<file path="src/rtl/debounce_pkg.sv">
// Shared definitions for the switch debouncer: FSM state encodings and event counter width.
package debounce_pkg;

   typedef enum logic [1:0] {
      IDLE_LO = 2'd0,
      WAIT_HI = 2'd1,
      IDLE_HI = 2'd2,
      WAIT_LO = 2'd3
   } state_e;

   localparam int EVT_CNT_W = 8;

endpackage

</file>
<file path="src/rtl/sync_ff_chain.sv">
// STAGES-deep flip-flop chain that brings an asynchronous level into the clk domain.
module sync_ff_chain #(
   parameter int STAGES = 2
) (
   input  logic clk,
   input  logic rst,
   input  logic d,
   output logic q
);

   logic [STAGES-1:0] chain_q;

   always_ff @(posedge clk) begin
      if (rst) begin
         chain_q <= '0;
      end else begin
         chain_q <= {chain_q[STAGES-2:0], d};
      end
   end

   assign q = chain_q[STAGES-1];

endmodule

</file>
<file path="src/rtl/switch_debouncer.sv">
// Debounces a raw switch level into a clean clk-synchronous level with rise/fall strobes.
// Define DEBOUNCE_EVT_CNT_EN to add the 8-bit evt_cnt port counting accepted rising edges.
module switch_debouncer
   import debounce_pkg::*;
#(
   parameter int SYNC_STAGES   = 2,
   parameter int STABLE_CYCLES = 4
) (
   input  logic clk,
   input  logic rst,
   input  logic din_raw,
   output logic dout,
   output logic rise_pulse,
   output logic fall_pulse
`ifdef DEBOUNCE_EVT_CNT_EN
   ,
   output logic [EVT_CNT_W-1:0] evt_cnt
`endif
);

   localparam int CNT_W = $clog2(STABLE_CYCLES) + 1;
   localparam logic [CNT_W-1:0] CNT_LAST = CNT_W'(STABLE_CYCLES - 1);
   localparam logic [CNT_W-1:0] CNT_ONE  = CNT_W'(1);

   logic             syncLevel;
   state_e           state_q, state_d;
   logic [CNT_W-1:0] cnt_q, cnt_d;
   logic             dout_q, dout_d;
   logic             rise_q, rise_d;
   logic             fall_q, fall_d;

   sync_ff_chain #(
      .STAGES(SYNC_STAGES)
   ) u_sync (
      .clk(clk),
      .rst(rst),
      .d  (din_raw),
      .q  (syncLevel)
   );

   // cnt counts consecutive synchronised samples at the candidate level, including the first.
   always_comb begin
      state_d = state_q;
      cnt_d   = cnt_q;
      dout_d  = dout_q;
      rise_d  = 1'b0;
      fall_d  = 1'b0;
      case (state_q)
         IDLE_LO: begin
            if (syncLevel) begin
               state_d = WAIT_HI;
               cnt_d   = CNT_ONE;
            end
         end
         WAIT_HI: begin
            if (!syncLevel) begin
               state_d = IDLE_LO;
               cnt_d   = '0;
            end else if (cnt_q == CNT_LAST) begin
               state_d = IDLE_HI;
               dout_d  = 1'b1;
               rise_d  = 1'b1;
               cnt_d   = '0;
            end else begin
               cnt_d = cnt_q + CNT_ONE;
            end
         end
         IDLE_HI: begin
            if (!syncLevel) begin
               state_d = WAIT_LO;
               cnt_d   = CNT_ONE;
            end
         end
         WAIT_LO: begin
            if (syncLevel) begin
               state_d = IDLE_HI;
               cnt_d   = '0;
            end else if (cnt_q == CNT_LAST) begin
               state_d = IDLE_LO;
               dout_d  = 1'b0;
               fall_d  = 1'b1;
               cnt_d   = '0;
            end else begin
               cnt_d = cnt_q + CNT_ONE;
            end
         end
         default: begin
            state_d = IDLE_LO;
            cnt_d   = '0;
         end
      endcase
   end

   always_ff @(posedge clk) begin
      if (rst) begin
         state_q <= IDLE_LO;
         cnt_q   <= '0;
         dout_q  <= 1'b0;
         rise_q  <= 1'b0;
         fall_q  <= 1'b0;
      end else begin
         state_q <= state_d;
         cnt_q   <= cnt_d;
         dout_q  <= dout_d;
         rise_q  <= rise_d;
         fall_q  <= fall_d;
      end
   end

   assign dout       = dout_q;
   assign rise_pulse = rise_q;
   assign fall_pulse = fall_q;

`ifdef DEBOUNCE_EVT_CNT_EN
   logic [EVT_CNT_W-1:0] evtCnt_q;

   // Advances on the same edge that raises rise_pulse; wraps naturally at 255.
   always_ff @(posedge clk) begin
      if (rst) begin
         evtCnt_q <= '0;
      end else if (rise_d) begin
         evtCnt_q <= evtCnt_q + EVT_CNT_W'(1);
      end
   end

   assign evt_cnt = evtCnt_q;
`else
   // No event counter in this build.
`endif

endmodule
</file>
<file path="config.mk">
export PLATFORM = ihp-sg13g2
export DESIGN_NAME = switch_debouncer
export DESIGN_NICKNAME = d
export VERILOG_FILES = /design/src/rtl/debounce_pkg.sv /design/src/rtl/sync_ff_chain.sv /design/src/rtl/switch_debouncer.sv
export SDC_FILE = /design/constraint.sdc
export NUM_CORES = 1
export LEC_CHECK = 0
export ABC_AREA = 0
export BUFFER_PORTS_ARGS = -buffer_cell sg13g2_buf_1
export CORE_AREA = 20 20 83 86
export CTS_CLUSTER_DIAMETER = 120
export DETAILED_ROUTE_END_ITERATION = 12
export DIE_AREA = 0 0 103 106
export GPL_ROUTABILITY_DRIVEN = 0
export SLEW_MARGIN = 20
export SYNTH_ARGS = -nofsm -noshare
export SYNTH_HDL_FRONTEND = slang
export SYNTH_HIERARCHICAL = 1
export SYNTH_SLANG_ARGS = --single-unit
export TNS_END_PERCENT = 20
</file>
<file path="constraint.sdc">
create_clock -name clk -period 1.07 [get_ports clk]
set_input_delay 0.0535 -clock clk [delete_from_list [all_inputs] [get_ports clk]]
set_output_delay 0.0535 -clock clk [all_outputs]
set_load 0.01 [all_outputs]
</file>
==> results of run 1 <==
per-layer routing:
layer | up-vias | GRT usage [%] | wire [um]
Metal1 | 194 | - | -
Metal2 | 154 | 4.506 | 636
Metal4 | 0 | 0 | 20
Metal3 | 4 | 2.995 | 538
Metal5 | - | 0 | 0
sequential cells by signal, summed over array words and instances, names as in the netlist:
| register | count |
|---|---|
| cnt_q | 3 |
| state_q | 2 |
| u_sync/chain_q | 2 |
| dout | 1 |
| fall_pulse | 1 |
| rise_pulse | 1 |
placed cells by master, fill, tap and decap left out, types with 3 or more instances in the layout:
master     n
nand2b_1   6
dfrbpq_1  10
buf_1      6
nor2b_1    4
nand2_1    3
a21oi_1    4
buf_2      3
nand3_1    3
tiehi     10
power groups by stage:
stage | combinational [W] | sequential, W | clock (W)
2_1_floorplan | 0.0000273 | 0.000540 | 0
3_3_place_gp | 0.0000402 | 0.000540 | 0
3_5_place_dp | 0.0000404 | 0.000540 | 0
4_1_cts | 0.0000405 | 0.000531 | 0.000137
5_1_grt | 0.0000454 | 0.000532 | 0.000152
6_report | 0.0000398 | 0.000532 | 0.000129
cell families (layout without fill, tap and decap cells):
logic type | Yosys count | after routing | share of synthesized area (%)
xor+xnor | 1 | 1 | 1.695
buf+inv | 3 | 11 | 2.331
other cells | 2 | 10 | 1.695
simple gates | 25 | 25 | 29.03
compound gates | 7 | 7 | 8.051
flops | 10 | 10 | 57.20
cell usage after synthesis, drive strengths merged (2+ instances only):
cell and n:
o21ai 2, tiehi 2, dfrbpq 10, nand3 3, nand2 3, nor4 2
inv 2, nand4 2, nand2b 6, nor2b 4, a21oi 4
how the worst min path moves through the flow:
stage	from	to	slack, ns	cells after the start
4_1_cts	din_raw	u_sync/chain_q[0]	0.03	2
3_5_place_dp	din_raw	u_sync/chain_q[0]	0.21	2
6_report	din_raw	u_sync/chain_q[0]	0.03	2
2_1_floorplan	rst	u_sync/chain_q[0]	0.11	1
5_1_grt	din_raw	u_sync/chain_q[0]	0.01	2
3_3_place_gp	din_raw	u_sync/chain_q[0]	0.20	2
critical path: stages (launching register included):
cell and delay [ns]:
dfrbpq_1 0.24, xor2_1 0.24, nand4_1 0.17, nand3_1 0.07
per-stage QoR:
stage | area (sq um) | std cells | hold WS [ns]
after CTS | 976.1 | 64 | 0.02841
after floorplan | 914.5 | 56 | 0.1063
after global placement | 948.9 | 61 | 0.2018
final | 976.1 | 64 | 0.03441
after global routing | 976.1 | 64 | 0.01499
after detailed placement | 948.9 | 61 | 0.2059
area by class of cell:
type                            instances  area, sq um
Inverter                                2        10.89
Clock buffer                            3        27.22
Timing Repair Buffer                    6        43.55
Multi-Input combinational cell         33        332.0
Tie cell                               10        72.58
Sequential cell                        10        489.9
Fill cell                             268         2798
==> impl_metrics.ini, run 1 <==
[status]
status = finished clean

[detailed_routing]
drt_iter0_drc = 30
vias_per_cell = 5.500
num_vias = 352
wl_mm = 1.194
ant_nets = 0
routedWlPerCell_um = 18.66
first_pass_iters = 4
route.detailed.drc = 0

[setup_path]
ff2ff_setup_slack_ns = 0.24
crit_start = state_q[1]
cp-endpoint = cnt_q[1]
reg2reg_depth = 3
arrival_ns = 0.87
critPathKind = reg -> reg
worstPathRequired_ns = 1.11
crit_path_start_kind = flop
crit_path_max_fanout = 6
r2r_end = cnt_q[1]
r2r-start = state_q[1]
worst_setup_path_end_kind = flop

[sta]
worst_slack_ns = 0.2369
relSlewSlack_pct = 91.40
setup-tns-final_ns = 0
period_needed_ns = 0.8331
fin_skew_ns = 0.001236
maxSlewViolCount = 0
setup-violations-final = 0
fmax_ghz = 1.200
worst_slew_pin_slew_ns = 0.2156
drv_fanout = 0
fin_crit_sh_pct = 77.86
grt_setup_unrepaired = no
hold_violations = 0

[power]
seqPwrFrac_pct = 75.9
p_switching_w = 0.0001043
power_per_cell_area_nw_per_um2 = 718.3
p_sw_share_pct = 14.87
p_leak_nw = 175.3
clkPwrFrac_pct = 18.5
vdd_drop_max_mv = 2.614
total_power_w = 0.0007011
internal-power_w = 0.0005967
pwr-share-comb_pct = 5.7

[floorplan]
tap-cell-count = 0
die_w_um = 103
start_util_pct = 22.69
fp-row-count = 16
dieHeight_um = 106
coreArea_sq_um = 3774
io_pins = 6
die_area_sq_um = 10920

[grt]
grt_start_max_net_pins = 9
grt_pass1_wl_mm = 1.980
grt_overflow = 0
antenna_found_initial = 0
grt_pass1_vias = 342
track_usage_pct = 1.821

[cts]
cts-root-buf = buf_2
numCtsBuffers = 3
cts_sinks = 10
cts_setup_buffers = 0
clock_path_buffers = 2
clk_latency_ns = 0.16
cts_resized = 0
cts_tree = built
cts.clk_slew.worst_paths_ns = 0.05
cts_max_level = 1
cts_hold_buffers = 0

[yosys]
ys_warn_count = 4
synthFlopType = dfrbpq_1
yosys_register_bits = 10
avgSynthCellArea_sq_um = 17.84
synth_top_area_cell = dfrbpq_1
netlist_area_sq_um = 856.4
synthTopCellsByArea = dfrbpq_1, nand2b_1, a21oi_1
ys_seq_area_share_pct = 57.20
ys_types = 20
synth_top_area_share_pct = 57.20
syn_inst = 48

[place]
preCtsSetupSlack_ns = 0.2811
dp_hpwl_um = 916.8
portBuffers = 5

[final_layout]
drive_gt1_share_pct = 7.813
final_core_util_pct = 25.87
fin_nets = 69
area_delta_synth_final_pct = 13.98
diodes = 0

[min_path]
hp-class = in -> reg

[job]
cap_viol_max_count = 0
Note: power is estimated with default switching activity, not from simulation.
==> run 2: changes to the inputs <==
==> constraint.sdc (replaced) <==
create_clock -name clk -period 0.8 [get_ports clk]
set_input_delay 0.04 -clock clk [delete_from_list [all_inputs] [get_ports clk]]
set_output_delay 0.04 -clock clk [all_outputs]
set_load 0.01 [all_outputs]
==> run 2 against run 1 <==
Compared with the run above:
- worst hold slack lost 0.0098 ns
- power grew 34%
- sequential share of layout area shrank 2.7 points
- combinational power grew 56%
- cell count grew 11%
- largest cell class unchanged
==> impl_metrics.ini, run 2 (synthesized netlist as in run 1, its figures left out) <==
[detailed_routing]
num_vias = 363
routedWlPerCell_um = 18.00
route.detailed.drc = 0
wl_mm = 1.278
ant_nets = 0
vias_per_cell = 5.113
drt_iter0_drc = 32
first_pass_iters = 4

[setup_path]
r2r_end = dout
worstPathRequired_ns = 0.84
worst_setup_path_end_kind = flop
r2r-start = u_sync/chain_q[1]
cp-endpoint = dout
ff2ff_setup_slack_ns = 0.04
cp_slowest_cell = dfrbpq_1
crit_start = u_sync/chain_q[1]
crit_path_max_fanout = 4
cpPeakStageDelay_ns = 0.20
arrival_ns = 0.81
reg2reg_depth = 4
crit_path_start_kind = flop
critPathKind = reg -> reg
crit_chain = buf_1 > nand2b_1 > nor4_2 > or3_1

[final_layout]
regMostFlops = cnt_q
final_cell_mix = buf_1, dfrbpq_1, tiehi, nand2b_1
diodes = 0
area_delta_synth_final_pct = 20.55
fill_cells = 269
largest_register_ffs = 3
layout.area.seq_sq_um = 489.9
final_common_cell = buf_1
drive_gt1_share_pct = 9.859
final_core_util_pct = 27.36
fin_nets = 76
reg_top3 = cnt_q: 3 flops, state_q: 2 flops, u_sync/chain_q: 2 flops
multiInputGateArea_sq_um = 335.7

[sta]
worst_slack_ns = 0.03902
worst_slew_pin_slew_ns = 0.1723
drv_fanout = 0
grt_setup_unrepaired = yes
period_needed_ns = 0.7610
hold_violations = 0
fin_skew_ns = 0.0002585
setup-violations-final = 0
fin_crit_sh_pct = 95.12
maxSlewViolCount = 0
setup-tns-final_ns = 0
fmax_ghz = 1.314
relSlewSlack_pct = 93.13

[grt]
track_usage_pct = 1.878
grt_pass1_wl_mm = 2.095
grt_pass1_vias = 372
grt_overflow = 0
antenna_found_initial = 0
grt_start_max_net_pins = 9

[power]
total_power_w = 0.0009379
vdd_drop_max_mv = 3.534
power_per_cell_area_nw_per_um2 = 908.5
p_leak_nw = 171.5

[cts]
clock_path_buffers = 2
clk_latency_ns = 0.15
cts_tree = built
numCtsBuffers = 3
cts_sinks = 10
cts_max_level = 1
cts_hold_buffers = 0
cts.clk_slew.worst_paths_ns = 0.05
cts-root-buf = buf_2

[floorplan]
io_pins = 6
tap-cell-count = 0
fp-row-count = 16
start_util_pct = 22.69
dieHeight_um = 106
coreArea_sq_um = 3774
die_w_um = 103
die_area_sq_um = 10920

[status]
status = finished clean

[min_path]
hp-class = in -> reg

[place]
portBuffers = 5
dp_hpwl_um = 944.4
preCtsSetupSlack_ns = 0.04837

[job]
cap_viol_max_count = 0
[run 2: cell types whose count changed in the layout (fill, tap and decap cells not counted), sizes merged]
| cell | previous run | this run |
|---|---|---|
| buf | 9 | 16 |
[run 2: cell type report]
class                           count  area share (%)
Sequential cell                    10           47.45
Multi-Input combinational cell     33           32.51
Timing Repair Buffer               13           9.315
Tie cell                           10           7.030
Clock buffer                        3           2.636
Inverter                            2           1.054
[run 2: critical path: cells and delay by family, from the launching register on]
kind / cells / cell delay (ns)
buf+inv: 1 / 0.11
simple gates: 3 / 0.34
flops: 1 / 0.20
[run 2: repair_timing]
item,in CTS,in global routing
endpoints found under the setup margin,0,3
gates resized for setup,0,1
setup buffers,0,2
[run 2: worst min-delay path by stage]
stage / start / endpoint / slack, ns / depth (start not counted)
6_report: din_raw / u_sync/chain_q[0] / 0.02 / 2
5_1_grt: din_raw / u_sync/chain_q[0] / 0.01 / 2
4_1_cts: din_raw / u_sync/chain_q[0] / 0.02 / 2
3_5_place_dp: din_raw / u_sync/chain_q[0] / 0.19 / 2
3_3_place_gp: din_raw / u_sync/chain_q[0] / 0.19 / 2
2_1_floorplan: rst / u_sync/chain_q[0] / 0.09 / 1
[run 2: where the power goes]
part | internal (W) | switching [W]
clock network | 0.0000744 | 0.0000923
registers | 0.000699 | 0.00000988
logic | 0.0000285 | 0.0000337
total | 0.000802 | 0.000136
[run 2: through the flow]
stage	instances	hold WS (ns)	cell area [sq um]
after global routing	71	0.01472	1032
after global placement	66	0.1883	985.2
after floorplan	56	0.09278	914.5
final	71	0.02457	1032
after CTS	69	0.01778	1012
after detailed placement	66	0.1904	985.2
[run 2: metal layers]
layer   GRT usage, %  wire length, um  up-vias
Metal5             0                0        -
Metal4             0               47        0
Metal3         2.897              502       11
Metal2         4.920              727      144
Metal1             -                -      208
